`src/rtl/pc_pkg.sv`:
```
// rtl/pc_pkg.sv - shared next-PC select codes and default vectors
package pc_pkg;

  typedef enum logic [2:0] {
    SEL_SEQ,
    SEL_BR,
    SEL_RET,
    SEL_JMP,
    SEL_EXC
  } pc_sel_e;

  localparam logic [31:0] PC_RESET_VECTOR = 32'h0000_0000;
  localparam logic [31:0] PC_EXC_VECTOR   = 32'h0000_0180;

endpackage

```
`src/rtl/pc_ras.sv`:
```
// rtl/pc_ras.sv - circular return-address stack; a push while full overwrites the oldest entry
module pc_ras #(
  parameter int WIDTH = 32,
  parameter int DEPTH = 4
) (
  input  logic                     clock,
  input  logic                     reset,
  input  logic                     push,
  input  logic                     pop,
  input  logic [WIDTH-1:0]         push_data,
  output logic [WIDTH-1:0]         top,
  output logic [$clog2(DEPTH):0]   count,
  output logic                     full,
  output logic                     empty,
  output logic                     overflow,
  output logic                     underflow
);

  localparam int AW = $clog2(DEPTH);
  localparam logic [AW:0] FULL_COUNT = (AW+1)'(DEPTH);

  logic [WIDTH-1:0] r_mem [DEPTH];
  logic [AW-1:0]    r_sp;
  logic [AW:0]      r_count;
  logic [AW-1:0]    w_top_idx;
  logic             w_do_push;
  logic             w_do_pop;

  // r_sp is the next write slot; when full it also points at the oldest entry
  assign w_top_idx = r_sp - AW'(1);
  assign top       = r_mem[w_top_idx];
  assign count     = r_count;
  assign full      = (r_count == FULL_COUNT);
  assign empty     = (r_count == '0);
  assign w_do_pop  = pop & ~empty;
  assign w_do_push = push & ~pop;
  assign overflow  = w_do_push & full;
  assign underflow = pop & empty;

  always_ff @(posedge clock) begin
    if (reset) begin
      r_sp    <= '0;
      r_count <= '0;
    end else if (w_do_pop) begin
      r_sp    <= w_top_idx;
      r_count <= r_count - (AW+1)'(1);
    end else if (w_do_push) begin
      r_sp <= r_sp + AW'(1);
      if (!full) r_count <= r_count + (AW+1)'(1);
    end
  end

  always_ff @(posedge clock) begin
    if (w_do_push) r_mem[r_sp] <= push_data;
  end

endmodule

```
`src/rtl/pc_sequencer.sv`:
```
// rtl/pc_sequencer.sv - prioritised next-PC selection with exception capture and return-address stack
module pc_sequencer
  import pc_pkg::*;
#(
  parameter int               WIDTH        = 32,
  parameter logic [WIDTH-1:0] RESET_VECTOR = WIDTH'(PC_RESET_VECTOR),
  parameter logic [WIDTH-1:0] EXC_VECTOR   = WIDTH'(PC_EXC_VECTOR),
  parameter int               RAS_DEPTH    = 4
) (
  input  logic                       clock,
  input  logic                       reset,
  input  logic                       stall,
  input  logic                       exception,
  input  logic                       branch_taken,
  input  logic [WIDTH-1:0]           branch_target,
  input  logic                       jump,
  input  logic [WIDTH-1:0]           jump_target,
  input  logic                       call,
  input  logic                       ret,
  input  logic [WIDTH-1:0]           reg_target,
  output logic [WIDTH-1:0]           current_pc,
  output logic [WIDTH-1:0]           pc_plus4,
  output logic [WIDTH-1:0]           epc,
  output logic [$clog2(RAS_DEPTH):0] ras_count,
  output logic                       ras_empty,
  output logic                       ras_full,
  output logic                       ras_err
);

  pc_sel_e          w_sel;
  logic [WIDTH-1:0] w_target;
  logic [WIDTH-1:0] w_next_pc;
  logic [WIDTH-1:0] w_ras_top;
  logic             w_push;
  logic             w_pop;
  logic             w_overflow;
  logic             w_underflow;
  logic [WIDTH-1:0] r_pc;
  logic [WIDTH-1:0] r_epc;
  logic             r_err;

  assign pc_plus4 = r_pc + WIDTH'(4);

  always_comb begin
    w_sel = SEL_SEQ;
    if (exception)         w_sel = SEL_EXC;
    else if (branch_taken) w_sel = SEL_BR;
    else if (ret)          w_sel = SEL_RET;
    else if (jump)         w_sel = SEL_JMP;
  end

  always_comb begin
    w_target = pc_plus4;
    case (w_sel)
      SEL_EXC: w_target = EXC_VECTOR;
      SEL_BR:  w_target = branch_target;
      SEL_RET: w_target = ras_empty ? reg_target : w_ras_top;
      SEL_JMP: w_target = jump_target;
      default: w_target = pc_plus4;
    endcase
  end

  assign w_next_pc = {w_target[WIDTH-1:2], 2'b00};

  // RAS only moves on an unstalled ret/call win; exceptions and branches leave it alone
  assign w_push = ~stall & (w_sel == SEL_JMP) & call;
  assign w_pop  = ~stall & (w_sel == SEL_RET);

  pc_ras #(
    .WIDTH (WIDTH),
    .DEPTH (RAS_DEPTH)
  ) u_ras (
    .clock     (clock),
    .reset     (reset),
    .push      (w_push),
    .pop       (w_pop),
    .push_data (pc_plus4),
    .top       (w_ras_top),
    .count     (ras_count),
    .full      (ras_full),
    .empty     (ras_empty),
    .overflow  (w_overflow),
    .underflow (w_underflow)
  );

  always_ff @(posedge clock) begin
    if (reset) begin
      r_pc  <= RESET_VECTOR;
      r_epc <= '0;
      r_err <= 1'b0;
    end else begin
      if (exception || !stall) r_pc <= w_next_pc;
      if (exception) r_epc <= r_pc;
      if (w_overflow || w_underflow) r_err <= 1'b1;
    end
  end

  assign current_pc = r_pc;
  assign epc        = r_epc;
  assign ras_err    = r_err;

endmodule

```
`config.mk`:
```
export PLATFORM = ihp-sg13g2
export DESIGN_NAME = pc_sequencer
export DESIGN_NICKNAME = d
export VERILOG_FILES = /design/src/rtl/pc_pkg.sv /design/src/rtl/pc_ras.sv /design/src/rtl/pc_sequencer.sv
export SDC_FILE = /design/constraint.sdc
export NUM_CORES = 1
export LEC_CHECK = 0
export ABC_CLOCK_PERIOD_IN_PS = 2100
export BUFFER_PORTS_ARGS = -buffer_cell sg13g2_buf_2
export CORE_UTILIZATION = 55
export DETAILED_ROUTE_END_ITERATION = 7
export HOLD_SLACK_MARGIN = 0.06
export MAX_ROUTING_LAYER = Metal4
export PLACE_DENSITY = 0.8
export SYNTH_ARGS = -nofsm -noshare
export SYNTH_HDL_FRONTEND = slang
export SYNTH_SLANG_ARGS = --single-unit
```
`constraint.sdc`:
```
create_clock -name clock -period 2.1 [get_ports clock]
set_clock_uncertainty 0.2 [all_clocks]
set_input_delay 0 -clock clock [delete_from_list [all_inputs] [get_ports clock]]
set_output_delay 0 -clock clock [all_outputs]
set_load 0.005 [all_outputs]
```
; Word level (Yosys, flattened, before mapping)
; Memories as Yosys holds them, arrays and structs flattened.
; Index checks and enable logic that the tools add are counted.
[word_totals]
n_memories = 1
ramBits = 128
elab_cells = 46
output_inout_bits = 102
register_bits = 66
[mem_list]
columns = name, words, width, read_ports, rd_ports_with_merged_regs, wr, line_no
row1 = u_ras.r_mem, 4, 32, 1, 0, 1, pc_ras.sv:22  ; logic [WIDTH-1:0] r_mem [DEPTH];
[classes]
bitwise_logic = 10
mux = 13
addsub = 5
n_eq_ne = 6
reduce_logical = 6
[ops]
columns = operator, n
row1 = 32-bit case mux with 4 select lines, 1
row2 = "32-bit by 3-bit adder with 32-bit output, second input constant", 1
row3 = 32-bit two-way mux, 1
row4 = 3-bit two-way mux, 4
row5 = 2-bit two-way mux, 5
row6 = 1-bit AND, 7
row7 = "3-bit by 2-bit == test with 1-bit output, second input constant", 2
row8 = "3-bit == test, second input constant", 2
row9 = "3-bit by 1-bit adder with 3-bit output, second input constant", 1
row10 = "3-bit by 1-bit == test with 1-bit output, second input constant", 1
row11 = 3-bit logical NOT, 1
row12 = 1-bit inverter, 3
row13 = "3-bit by 1-bit subtractor with 3-bit output, second input constant", 1
row14 = "2-bit by 1-bit adder with 2-bit output, second input constant", 1
row15 = 1-bit logical OR, 2
row16 = 1-bit two-way mux, 2
row17 = "2-bit != test, second input constant", 1
row18 = 2-bit AND reduction, 1
row19 = 2-bit nonzero test, 1
row20 = "2-bit by 1-bit subtractor with 2-bit output, second input constant", 1
row21 = 1-bit logical NOT, 1

; Depth between registers and ports, before layout
; Gate-level depths: netlist (run 1).
[logic_depth]
ltp_word = 10
ltp_mapped = 10
ltp_nobuf = 6

; By module
; Synthesis (run 1) repeated with hierarchy kept, for this count alone.
[hier_totals]
hier_cells = 961
area_unflattened_um2 = 19390.4
[by_module_without_submodules]
columns = mod, seq_area_each_um2, cells_each, n_inst, area_each_um2
row1 = pc_ras, 6515.5, 355, 1, 10881.0
row2 = pc_sequencer, 2988.3, 606, 1, 8509.5

; Worst setup path before layout (run 1)
; OpenSTA, ideal clock, no wires.
[synth_path]
path_kind = reg-to-reg
startpoint = register u_ras.r_sp[0]
endpoint = register r_pc[29], in the netlist current_pc[29]
slack_ns = 0.510
path_buffers = 3
t_arrival_ns = 1.266
stages_incl_launch_ff = 7
synth_period_minus_slack_ns = 1.590
setup_ns = 0.125
t_required_ns = 1.775
cell_sequence = dfrbpq_1 buf_2 buf_2 buf_2 mux4_1 a221oi_1 o21ai_1
[synth_via]
elab_chain_len = 4
[synth_lines]
columns = item, line_no
row1 = from (decl), pc_ras.sv:23  ; logic [AW-1:0] r_sp;
row2 = from (signal assigned), pc_ras.sv:45  ; r_sp <= w_top_idx;
row3 = from (signal assigned), pc_ras.sv:48  ; r_sp <= r_sp + AW'(1);
row4 = 2-bit by 1-bit subtractor with 2-bit output, pc_ras.sv:30  ; assign w_top_idx = r_sp - AW'(1);
row5 = memory 4 x 32 bit, --
row6 = 32-bit two-way mux, pc_sequencer.sv:57  ; SEL_RET: w_target = ras_empty ? reg_target : w_ras_top;
row7 = 32-bit case mux with 4 select lines, pc_sequencer.sv:54  ; case (w_sel)
row8 = to (signal assigned), pc_sequencer.sv:92  ; if (exception || !stall) r_pc <= w_next_pc;
row9 = to (decl), pc_sequencer.sv:38  ; logic [WIDTH-1:0] r_pc;
; Every way passes these cells.
; A chain may end at the register's enable or synchronous reset.

; Worst setup path after layout (run 1)
[layout_path]
startpoint = register r_pc[19], in the netlist current_pc[19]
endpoint = output port pc_plus4[29]
[layout_via]
elab_chain_len = 1
[layout_lines]
columns = item, line_no
row1 = 32-bit by 3-bit adder with 32-bit output, pc_sequencer.sv:42  ; assign pc_plus4 = r_pc + WIDTH'(4);
row2 = to (decl), pc_sequencer.sv:22  ; output logic [WIDTH-1:0] pc_plus4,
; Every way passes these cells.

==> summary.md, run 1 <==
For the iteration count of the initial detailed-routing pass, the log shows 5. TritonCTS created 49 clock buffers. Port buffering added 193 buffers.

At the end of routability-driven placement, the weighted congestion stood at 0.648. Fill cells in the final layout number 1213. Registers take 9120 um2. The checks that failed: fanout limit. Dividing the detail-routed via count by the number of cells gives 6.51.

The path class of the tightest hold or removal check is flop to flop. IR analysis of the VDD net gives a maximum drop of 7.53 mV. The run finished, with violations left. Clock tree synthesis selected as its root buffer the cell sg13g2_buf_8. After routing, the total negative slack on setup checks comes to 0 ns. Most repeated library cell on the critical path: sg13g2_buf_2. The dominant synthesized flop cell was sg13g2_dfrbpq_1. For this configuration, the core starts out at a cell density of 55.6%.

Number of max-fanout violations in the final report: 1. The total number of vias was 10600; the delay of the slowest cell on the worst path was 0.30 ns. The netlist area before placement came out at 18400 um2. The total of flip-flops plus latches after synthesis is 186.

In the final layout, the share of cells above drive strength 1 is 17.5%. The proportion of synthesized area in mux cells was 12.4%. The critical path crosses 7 cells after its start point. The required time reported for the critical path endpoint was 1.90 ns; the number of cells on the worst hold path was 2. After legalization and detailed placement, the total HPWL measured 35300 um.

The final number of max-transition violations is 0, and the number of well taps is 0. The Yosys warning count was 1; the actual slew at the worst max-slew pin was 0.517 ns. TritonCTS built the clock tree. The run gives 1.88 ns as the data arrival time at the worst-slack endpoint. Number of design rule violations left after detail routing: 0. The maximum fanout encountered on the critical timing path is 8, and the horizontal extent of the die is 218 um. In the final layout, the multi-input gates occupy 8070 um2. For the I/O pin count, the log shows 206. By startpoint and endpoint, the worst setup path is classified as flop to output port.

The logs give 3 for the number of buffers on the longest clock path and 0 for the number of antenna violations at the first check in global routing. After detailed routing, the average wire length per cell comes to 32.1 um. Once detail routing completed, the nets flagged for antenna violations numbered 0.

The die covers 47600 um2. The critical path goes through nand4_1, nor4_2, buf_2, and2_1, xnor2_1, inv_1, buf_2. For this block, wires on Metal2 add up to 25300 um. Logic depth of the worst register-to-register path: 6. Wires add up to 52300 um. The global-route wire length before repair came out at 73800 um.

Counting I/O delays and the setup requirement, the final critical path takes 2.08 ns. Sequential cells were found to cover 49.4% of the synthesized design area. Global routing used 18.7% of the available tracks.

From bottom edge to top edge, the die measures 218 um. Entering global routing, the biggest net connects 17 pins. Number of buffers and inverters on the critical path: 3.

The synthesized netlist devotes 15.8% of its cell area to simple gates. The number of antenna diodes in the final layout is 0. The slowest stage of the critical path belongs to the cell sg13g2_dfrbpq_1. The via count of the first global-routing pass was 9830; the global route total overflow was 0. In this run the power density over the cells is 369 nW/um2. The tool flagged a number of max-cap violations equal to 0. In this run the standard cell core region covers 33200 um2. The worst slew slack as a fraction of its limit is 79.4%, and the instance count of the mapped netlist is 1037.

The first routing iteration left 955 violations. After detailed placement, the total cell area comes to 21400 um2. Setup violations remaining at the end of the flow were counted as 0. Relative to the synthesized area, the layout overhead comes to 36.2%.

The cell type group with the largest total delay on the critical path is simple AND/OR/NAND/NOR gates. After the last flow step, the layout net total stands at 1732. The CTS sink count came out at 186. The H-tree was split into 5 levels. A synthesized cell averages 17.8 um2. By area, the combinational part of the netlist is dominated by simple AND/OR/NAND/NOR gates.

The tools report the Metal4 layer wire length in the routed design as 6220 um. The logs give 37 for the count of unique library cells instantiated by Yosys and 25100 um2 for the final non-filler cell area. The post-synthesis share of cell area spent on xor and xnor gates was 2.36%. Timing would allow up to 481 MHz.

For the leakage component of the power, the log shows 0.725 uW. The number of placement rows is 48. Critical path capture point type: an output port. Summed over all nets, wire length on Metal3 after detailed routing comes to 20800 um. Summing the areas of all compound-gate instances in the mapped netlist gives 12.9% of the synthesized area.

The number of hold violations in the final report came out at 0. Final worst-path cycle share: 99.0%. STA classifies the critical path startpoint as a flop. The clock-pin transition on the worst setup and hold timing paths is 0.03 ns, and the clock latency at the later pin of the worst-skew pair is 0.38 ns.
[synthesized netlist by cell type, types with 7 or more instances]
cell	instances	area [um2]
sg13g2_buf_1	67	486
sg13g2_a22oi_1	11	119
sg13g2_nand2_1	162	1180
sg13g2_buf_8	7	165
sg13g2_buf_2	35	318
sg13g2_nand3_1	20	181
sg13g2_nor2b_1	9	81.6
sg13g2_inv_1	37	201
sg13g2_dfrbpq_1	186	9110
sg13g2_a21o_1	16	203
sg13g2_mux2_1	63	1140
sg13g2_nand2b_1	9	81.6
sg13g2_o21ai_1	96	871
sg13g2_and2_1	9	81.6
sg13g2_mux4_1	30	1140
sg13g2_and3_1	7	88.9
sg13g2_a221oi_1	30	435
sg13g2_a21oi_1	82	744
sg13g2_nand4_1	34	370
sg13g2_xnor2_1	20	290
sg13g2_nor4_1	7	76.2
sg13g2_nor3_1	11	99.8
sg13g2_nor2_1	44	319
sg13g2_xor2_1	10	145
[worst min-delay path, stage by stage, from the launching register on]
cell and delay (ns):
sg13g2_dfrbpq_1 0.17, sg13g2_nand2_1 0.04, sg13g2_o21ai_1 0.04
[per-stage QoR]
| stage | instances | utilization (%) | hold WS, ns | total power, uW | setup slack (ns) |
|---|---|---|---|---|---|
| 2_1_floorplan | 1227 | - | -0.0429 | 5440 | 0.510 |
| 3_3_place_gp | 1424 | 64.4 | 0.0344 | 5650 | 0.293 |
| 3_5_place_dp | 1424 | 64.4 | 0.0369 | 5670 | 0.222 |
| 4_1_cts | 1599 | 74.8 | 0.0800 | 9170 | -0.00657 |
| 5_1_grt | 1632 | 75.7 | 0.0962 | 9460 | -0.0777 |
| 6_report | 1632 | 75.7 | 0.0849 | 9260 | 0.0207 |
[power by group]
group / internal (uW) / switching, uW / total [uW]
Combinational: 365 / 390 / 755
Clock: 2270 / 1140 / 3410
Sequential: 5010 / 86.3 / 5090
[timing repair]
action                                  4_1_cts  5_1_grt
hold buffers                                110        0
pin swaps                                     5       17
hold endpoints to repair                     69        0
endpoints found under the setup margin       12       31
setup buffers                                10       34
resized for setup                             4       22
[cell type report]
cell class | instances | area share, %
flip-flops and latches | 186 | 36.3
multi-input cells | 695 | 32.1
repair buffers | 466 | 19.1
clock buffers | 49 | 5.99
tie cells | 192 | 5.54
inverters | 38 | 0.830
clock inverters | 6 | 0.130
[logic make-up (layout without fill, tap and decap cells)]
group | Yosys count | after routing
simple gates | 337 | 337
compound gates | 235 | 235
flops | 186 | 186
buf+inv | 154 | 559
mux | 93 | 93
xor+xnor | 30 | 30
other cells | 2 | 192
[layout by cell type, fill, tap and decap left out, types with 10 or more instances in the layout]
cell type	instances
sg13g2_a221oi_1	30
sg13g2_o21ai_1	96
sg13g2_buf_16	16
sg13g2_xor2_1	10
sg13g2_nor2_1	41
sg13g2_mux2_1	63
sg13g2_tiehi	186
sg13g2_a21oi_1	82
sg13g2_dlygate4sd3_1	108
sg13g2_a22oi_1	11
sg13g2_mux4_1	30
sg13g2_nand4_1	34
sg13g2_nand2_1	162
sg13g2_a21o_1	16
sg13g2_dfrbpq_1	181
sg13g2_buf_2	211
sg13g2_nand3_1	20
sg13g2_buf_8	35
sg13g2_inv_1	43
sg13g2_xnor2_1	20
sg13g2_buf_1	141
[metal layers]
metal   share of wire, %  track usage (%)
Metal5                 0                -
Metal4                12             1.40
Metal3                40             19.3
Metal2                48             35.3
[flip-flops by register name, summed over array words and instances, names as in the netlist]
name	count
u_ras.r_mem	120
u_ras.r_sp	2
epc	30
current_pc	30
ras_err	1
u_ras.count	3
[worst paths after layout]
check	startpoint	to	slack [ns]
setup / recovery	current_pc[19]	pc_plus4[29]	0.02
hold / removal	u_ras.r_mem[1][22]	u_ras.r_mem[1][22]	0.08
setup reg to reg	u_ras.count[2]	current_pc[13]	0.03
hold reg to reg	u_ras.r_mem[1][22]	u_ras.r_mem[1][22]	0.08
(Power assumes the default switching activity.)
==> run 2: changes to the inputs <==
Settings changed: ABC_CLOCK_PERIOD_IN_PS 2100 to unset, CTS_BUF_LIST set to sg13g2_buf_4.
Clock period 2.1 ns to 2.5 ns, I/O delays scaled along.
==> summary.md, run 2 (same netlist as run 1, synthesis figures left out) <==
Subtracting the final worst setup slack from the clock period gives 2.47 ns. The tools report the number of hold violations in the final report as 0. The checks that failed: fanout limit. More flip-flops sit in one register than any other, and that register is u_ras.r_mem.

The tools report the maximum VDD drop as 4.52 mV. The final layout contains routed wiring with a total length of 47900 um. The number of DRC markers after the initial detailed-route iteration is 868, and the cell area reported after detailed placement is 21300 um2.

Cell internal power was estimated by the tool at 5210 uW. The run gives 18.4% as the Metal3 routing resource usage after global routing. The number of antenna violations at the first check in global routing was 0; the iteration count of the initial detailed-routing pass was 4. The total of buffers placed on input and output ports works out to 193. The share of total power dissipated in sequential elements is 67.3%.

Combinational logic burns 9.5% of the power. Max-cap violations in this run came to 0. The number of nets in the finished design is 1679, and the switching share of power is 17.7%.

After routing, the total negative slack on setup checks comes to 0 ns. The floorplan step set the die height to 218 um. Leaving out fill and tap cells, the most frequent cell in the layout is sg13g2_buf_2. The logs give 0 for the final number of max-transition violations and 76.5% for the worst slew slack as a fraction of its limit.

The maximum level of the CTS H-tree is 5, and the CTS sink count is 186. Clock tree synthesis selected as its root buffer the cell sg13g2_buf_4. After clock tree synthesis, the clock-pin slew on the worst setup and hold paths is 0.05 ns.

The run finished, with violations left. In this run the count of I/O pins placed on the die edge is 206. The global-route layer with the greatest usage was Metal2. STA classifies the critical path startpoint as an input pin. STA puts the critical path data required time at 2.59 ns. The global-route wire length before repair was 71300 um. The clock share of power was 23.2%. Once layout is done, the placed cells without fillers occupy 23800 um2. The run gives 0 as the number of diodes. For this run, design rule violations remaining after detail routing come to 0. In the global route stage, overall resource usage came out at 18.1%.

The data arrival time at the worst-slack endpoint is 2.56 ns, and the leakage component of the power is 0.751 uW. After detailed routing, the average wire length per cell comes to 30.3 um. At the end of routability-driven placement, the weighted congestion stood at 0.640.

The register with the most flip-flops in the layout has 120 of them. The later pin in the worst-skew pair is clocked with a latency of 0.41 ns. For the via count of the first global-routing pass, the log shows 9736.

Entering global routing, the biggest net connects 17 pins. The Metal2 track demand over resource in global routing came out at 33.9%. At the pin with the least slew margin, the transition time is 0.588 ns.

The detailed router placed 9938 vias in this run. Critical path capture point type: a flop. The clock passes through at most 3 buffers.

The min-delay analysis places its worst path in the category flop to flop. Horizontal extent of the die: 218 um. The initial utilization of the core area, before any placement, comes to 55.6%. Leaving out fill and tap cells, the most frequent cells in the layout are sg13g2_buf_2, sg13g2_dfrbpq_1, sg13g2_tiehi. The final worst-path cycle share is 98.9%.

Row generation in the floorplan step produced 48 rows. The analysis attributes to net switching a power of 1120 uW. The critical path is of the input pin to flop type. The share of layout cells above drive strength 1 is 16.5%, and the relative area change from synthesis to final layout is 29.0%. For the number of max-fanout violations in the final report, the log shows 1.

Of all nets on the critical path, the largest fanout is 8. The global route total overflow was 0; the number of buffers inserted during clock tree synthesis was 49. The flow inserted 0 tap cells. Static timing analysis puts the maximum clock frequency at 405 MHz.

Metal4 track demand over resource: 1.89%. The floorplan step defined a die boundary enclosing 47600 um2. Using the TritonRoute via totals, the vias-per-cell ratio works out to 6.29. The core region is 33200 um2. The logs give 0 for the count of antenna-violating nets left after detailed routing and 71.7% for the utilization after layout.

The setup violation total in the final timing report came out at 0. TritonCTS built the clock tree. For this design the ratio of total power to cell area is 266 nW/um2. Once detailed placement completed, the half-perimeter wirelength came to 34900 um.
==> run 2: metrics by stage <==
stage | total power, uW | worst slack, ns | hold WS [ns] | cells
detailed placement | 4760 | 0.452 | 0.0332 | 1414
global route | 6500 | -0.0166 | 0.0846 | 1579
CTS | 6290 | 0.0336 | 0.0659 | 1572
finish | 6330 | 0.0284 | 0.0848 | 1579
global placement | 4750 | 0.559 | 0.0344 | 1414
floorplan | 4570 | 0.910 | -0.0429 | 1227
==> run 2: routing by layer <==
metal	wire length, um	part of all wire (%)	vias to the layer above
Metal1	-	-	4704
Metal2	24000	50	4589
Metal3	19200	40	645
Metal4	4710	9.8	0
Metal5	0	0	-
==> run 2: final cells by class <==
| type | count | area [um2] |
|---|---|---|
| tie cells | 192 | 1390 |
| clock inverters | 6 | 32.7 |
| multi-input cells | 695 | 8040 |
| clock buffers | 49 | 711 |
| fillers | 1396 | 9380 |
| repair buffers | 413 | 4310 |
| flip-flops and latches | 186 | 9110 |
| inverters | 38 | 209 |
==> run 2: power by group through the flow <==
| stage | registers (uW) | clock network, uW | logic (uW) |
|---|---|---|---|
| floorplan | 4280 | 0 | 294 |
| global placement | 4300 | 0 | 445 |
| detailed placement | 4310 | 0 | 455 |
| CTS | 4260 | 1460 | 568 |
| global route | 4260 | 1590 | 649 |
| finish | 4260 | 1470 | 603 |
==> run 2: worst paths after layout <==
path                  endpoint  cells after the start  slack [ns]         startpoint
max             current_pc[12]                     11        0.03       branch_taken
min reg2reg  u_ras.r_mem[2][3]                      2        0.08  u_ras.r_mem[2][3]
min          u_ras.r_mem[2][3]                      2        0.08  u_ras.r_mem[2][3]
max reg2reg     current_pc[16]                      6        0.07     u_ras.count[0]
==> run 2: worst max-delay path: stages <==
cell	delay, ns
sg13g2_dlygate4sd3_1	0.38
sg13g2_buf_2	0.09
sg13g2_buf_1	0.17
sg13g2_or2_1	0.22
sg13g2_nor2_1	0.25
sg13g2_buf_1	0.24
sg13g2_buf_1	0.21
sg13g2_a221oi_1	0.13
sg13g2_dlygate4sd3_1	0.43
sg13g2_a21oi_1	0.07
sg13g2_dlygate4sd3_1	0.37
==> run 2: what timing repair did <==
action,4_1_cts,5_1_grt
hold buffers,103,1
hold endpoints to repair,80,1
setup endpoints to repair,0,16
resized for setup,0,8
setup buffers,0,6
==> run 3: changes to the inputs <==
Settings changed: CORE_UTILIZATION 55 to 50, PLACE_DENSITY 0.8 to 0.74.
==> summary.md, run 3 (same netlist as run 1, synthesis figures left out) <==
STA puts the critical path data required time at 2.57 ns. Setup slack on the worst reg-to-reg path comes out at 0.09 ns. In the layout the commonest cells are sg13g2_buf_2, sg13g2_tiehi, sg13g2_dfrbpq_1. The number of design rule violations left after detail routing was 0. The tools report the startpoint of the most critical hold path as u_ras.r_mem[1][22]. The run finished, with violations left. The checks that failed: fanout limit. On the worst path, the slowest cell contributes a delay of 0.43 ns. The tools report the number of hold violations in the final report as 0. The tools report the critical path capture point type as a flop. The ratio of routed vias to standard cells is 6.08, and the area enclosed by the die boundary is 51600 um2. In this run the worst setup path begins at exception. Horizontal extent of the die: 227 um.

Startpoint of the most critical register-to-register path: current_pc[3]. The setup violation total in the final timing report was 0; the number of DRC markers after the initial detailed-route iteration was 800. The floorplan step set the die height to 227 um. The number of buffers on the longest clock path is 3, and the post-route worst setup slack is 0.0365 ns. For the global-route wire length before repair, the log shows 69300 um.

Once detailed placement completed, the half-perimeter wirelength came to 35400 um. The total overflow left after global routing is 0. The logs give 186 for the CTS sink count and 5210 uW for the cell-internal power. The number of buffers and inverters on the critical path was 6; the number of flip-flops in the largest register was 120. The path with the worst hold slack has its endpoint at u_ras.r_mem[1][22]. TritonCTS created 49 clock buffers. The worst register-to-register path has a depth of 9. The power density over cell area came out at 265 nW/um2. The cell type group with the largest total delay on the critical path is buffers and inverters. Traced cell by cell, the critical path runs through dlygate4sd3_1, buf_2, buf_1, or2_1, nor2_1, buf_1, a221oi_1, dlygate4sd3_1, a21o_1, dlygate4sd3_1, a21oi_1. For the maximum VDD drop, the log shows 4.08 mV.

Summing all placed instances gives a cell area of 21300 um2. The count of maximum capacitance violations is 0, and the maximum level of the CTS H-tree is 5. The maximum fanout encountered on the critical timing path was 8; the effective utilization at floorplan was 51.0%.

For the I/O pin count, the log shows 206. Setup repair after global routing left no endpoint under its margin. The most common library cell in the layout ignoring fill and taps is sg13g2_buf_2. At the pin with the least slew margin, the transition time is 0.660 ns. The final number of max-transition violations was 0. The count of nets left with antenna violations once routing finished came out at 0. After routing the design area is 23800 um2. The later pin in the worst-skew pair is clocked with a latency of 0.41 ns. Summed over all failing endpoints, the final setup total negative slack is 0 ns.

The total track usage was 16.3%. The leakage component of the power came out at 0.919 uW. The most repeated library cell on the critical path is sg13g2_dlygate4sd3_1.

The routed length per instance works out to 29.7 um. The net switching component of the power is 1110 uW, and the relative area change from synthesis to final layout is 29.0%. The clock period minus worst slack came out at 2.46 ns. The flow inserted 0 tap cells. The critical-path cell with the highest stage delay was sg13g2_dlygate4sd3_1. The routability congestion estimate is 0.619.

The share of layout cells above drive strength 1 was 16.5%. The type of the worst min-delay path was flop to flop. The endpoint identified for the worst register-to-register timing path is current_pc[15]. The tools report the number of max-fanout violations in the final report as 1. By startpoint and endpoint, the worst setup path is classified as input pin to flop. The final worst-path cycle share works out to 98.5%.

The register bank with the most flops was u_ras.r_mem. The worst setup timing slack at the placement stage was 0.504 ns; the via count of the first global-routing pass was 9577. Net switching is 17.6% of the power. The pin count of the biggest net entering global routing came out at 17. After clock tree synthesis, the clock-pin slew on the worst setup and hold paths is 0.05 ns. In this run the tightest slew margin relative to its limit is 73.7%. For the fraction of power consumed by combinational cells, the log shows 9.4%.

Summing over every cut layer, the via total after detailed routing is 9597. The worst hold path was traced through 2 stages. TritonCTS built the clock tree. The iteration count of the initial detailed-routing pass is 5, and the number of diodes is 0. Per report_power, the clock group accounts for 23.2% of the total. The number of antenna violations at the first check in global routing was 0; the fraction of power consumed by sequential logic was 67.3%.

Static timing analysis puts the maximum clock frequency at 406 MHz. For this block, the routed nets add up to 46900 um of wire. The initialized floorplan defines 50 standard-cell rows.

Total of buffers placed on input and output ports: 193. The library cell used as clock root buffer is sg13g2_buf_4. For the worst setup path, the data arrival time is 2.53 ns. The critical path startpoint category was an input pin. For the total core area, the log shows 36200 um2. In the final design database the tool counted 1678 nets.
## run 3: worst min-delay path, stage by stage, from the launching register on
cell             delay [ns]
sg13g2_dfrbpq_1        0.18
sg13g2_nand2_1         0.04
sg13g2_o21ai_1         0.04
## run 3: stage by stage
| step | util [%] | hold slack, ns | std cells | total power [uW] |
|---|---|---|---|---|
| global route | 65.7 | 0.0893 | 1578 | 6500 |
| detailed placement | 58.9 | 0.0355 | 1416 | 4770 |
| global placement | 58.9 | 0.0347 | 1416 | 4750 |
| floorplan | - | -0.0429 | 1227 | 4570 |
| CTS | 65.5 | 0.0645 | 1573 | 6300 |
| finish | 65.7 | 0.0852 | 1578 | 6320 |
## run 3: power groups by stage
stage	combinational [uW]	clock [uW]	sequential, uW
global placement	454	0	4300
global route	646	1600	4260
finish	597	1470	4250
CTS	573	1470	4250
floorplan	294	0	4280
detailed placement	463	0	4300
## run 3: final cells by class
cell class	instances	area, um2
fillers	1756	12400
tie cells	192	1390
multi-input cells	695	8020
repair buffers	412	4310
inverters	38	209
flip-flops and latches	186	9110
clock buffers	49	711
clock inverters	6	32.7
## run 3: timing repair
item | CTS | global route
gates resized for setup | 0 | 4
endpoints found under the setup margin | 0 | 10
hold buffers | 102 | 1
hold endpoints to repair | 87 | 1
setup buffers | 0 | 4
## run 3: per-layer routing
metal / track usage [%] / part of all wire (%) / routed length (um) / vias up
Metal1: - / - / - / 4702
Metal2: 29.7 / 50 / 23400 / 4415
Metal3: 17.8 / 42 / 19900 / 480
Metal4: 0.892 / 7.6 / 3570 / 0
Metal5: - / 0 / 0 / -
## run 3: how the worst max path moves through the flow
| stage | to | slack [ns] | cells after the start |
|---|---|---|---|
| 4_1_cts | current_pc[15] | 0.06 | 8 |
| 3_5_place_dp | u_ras.r_mem[0][21] | 0.50 | 5 |
| 6_report | current_pc[11] | 0.04 | 11 |
| 2_1_floorplan | current_pc[29] | 0.91 | 6 |
| 3_3_place_gp | u_ras.r_mem[0][31] | 0.52 | 5 |
| 5_1_grt | current_pc[15] | 0.002 | 9 |
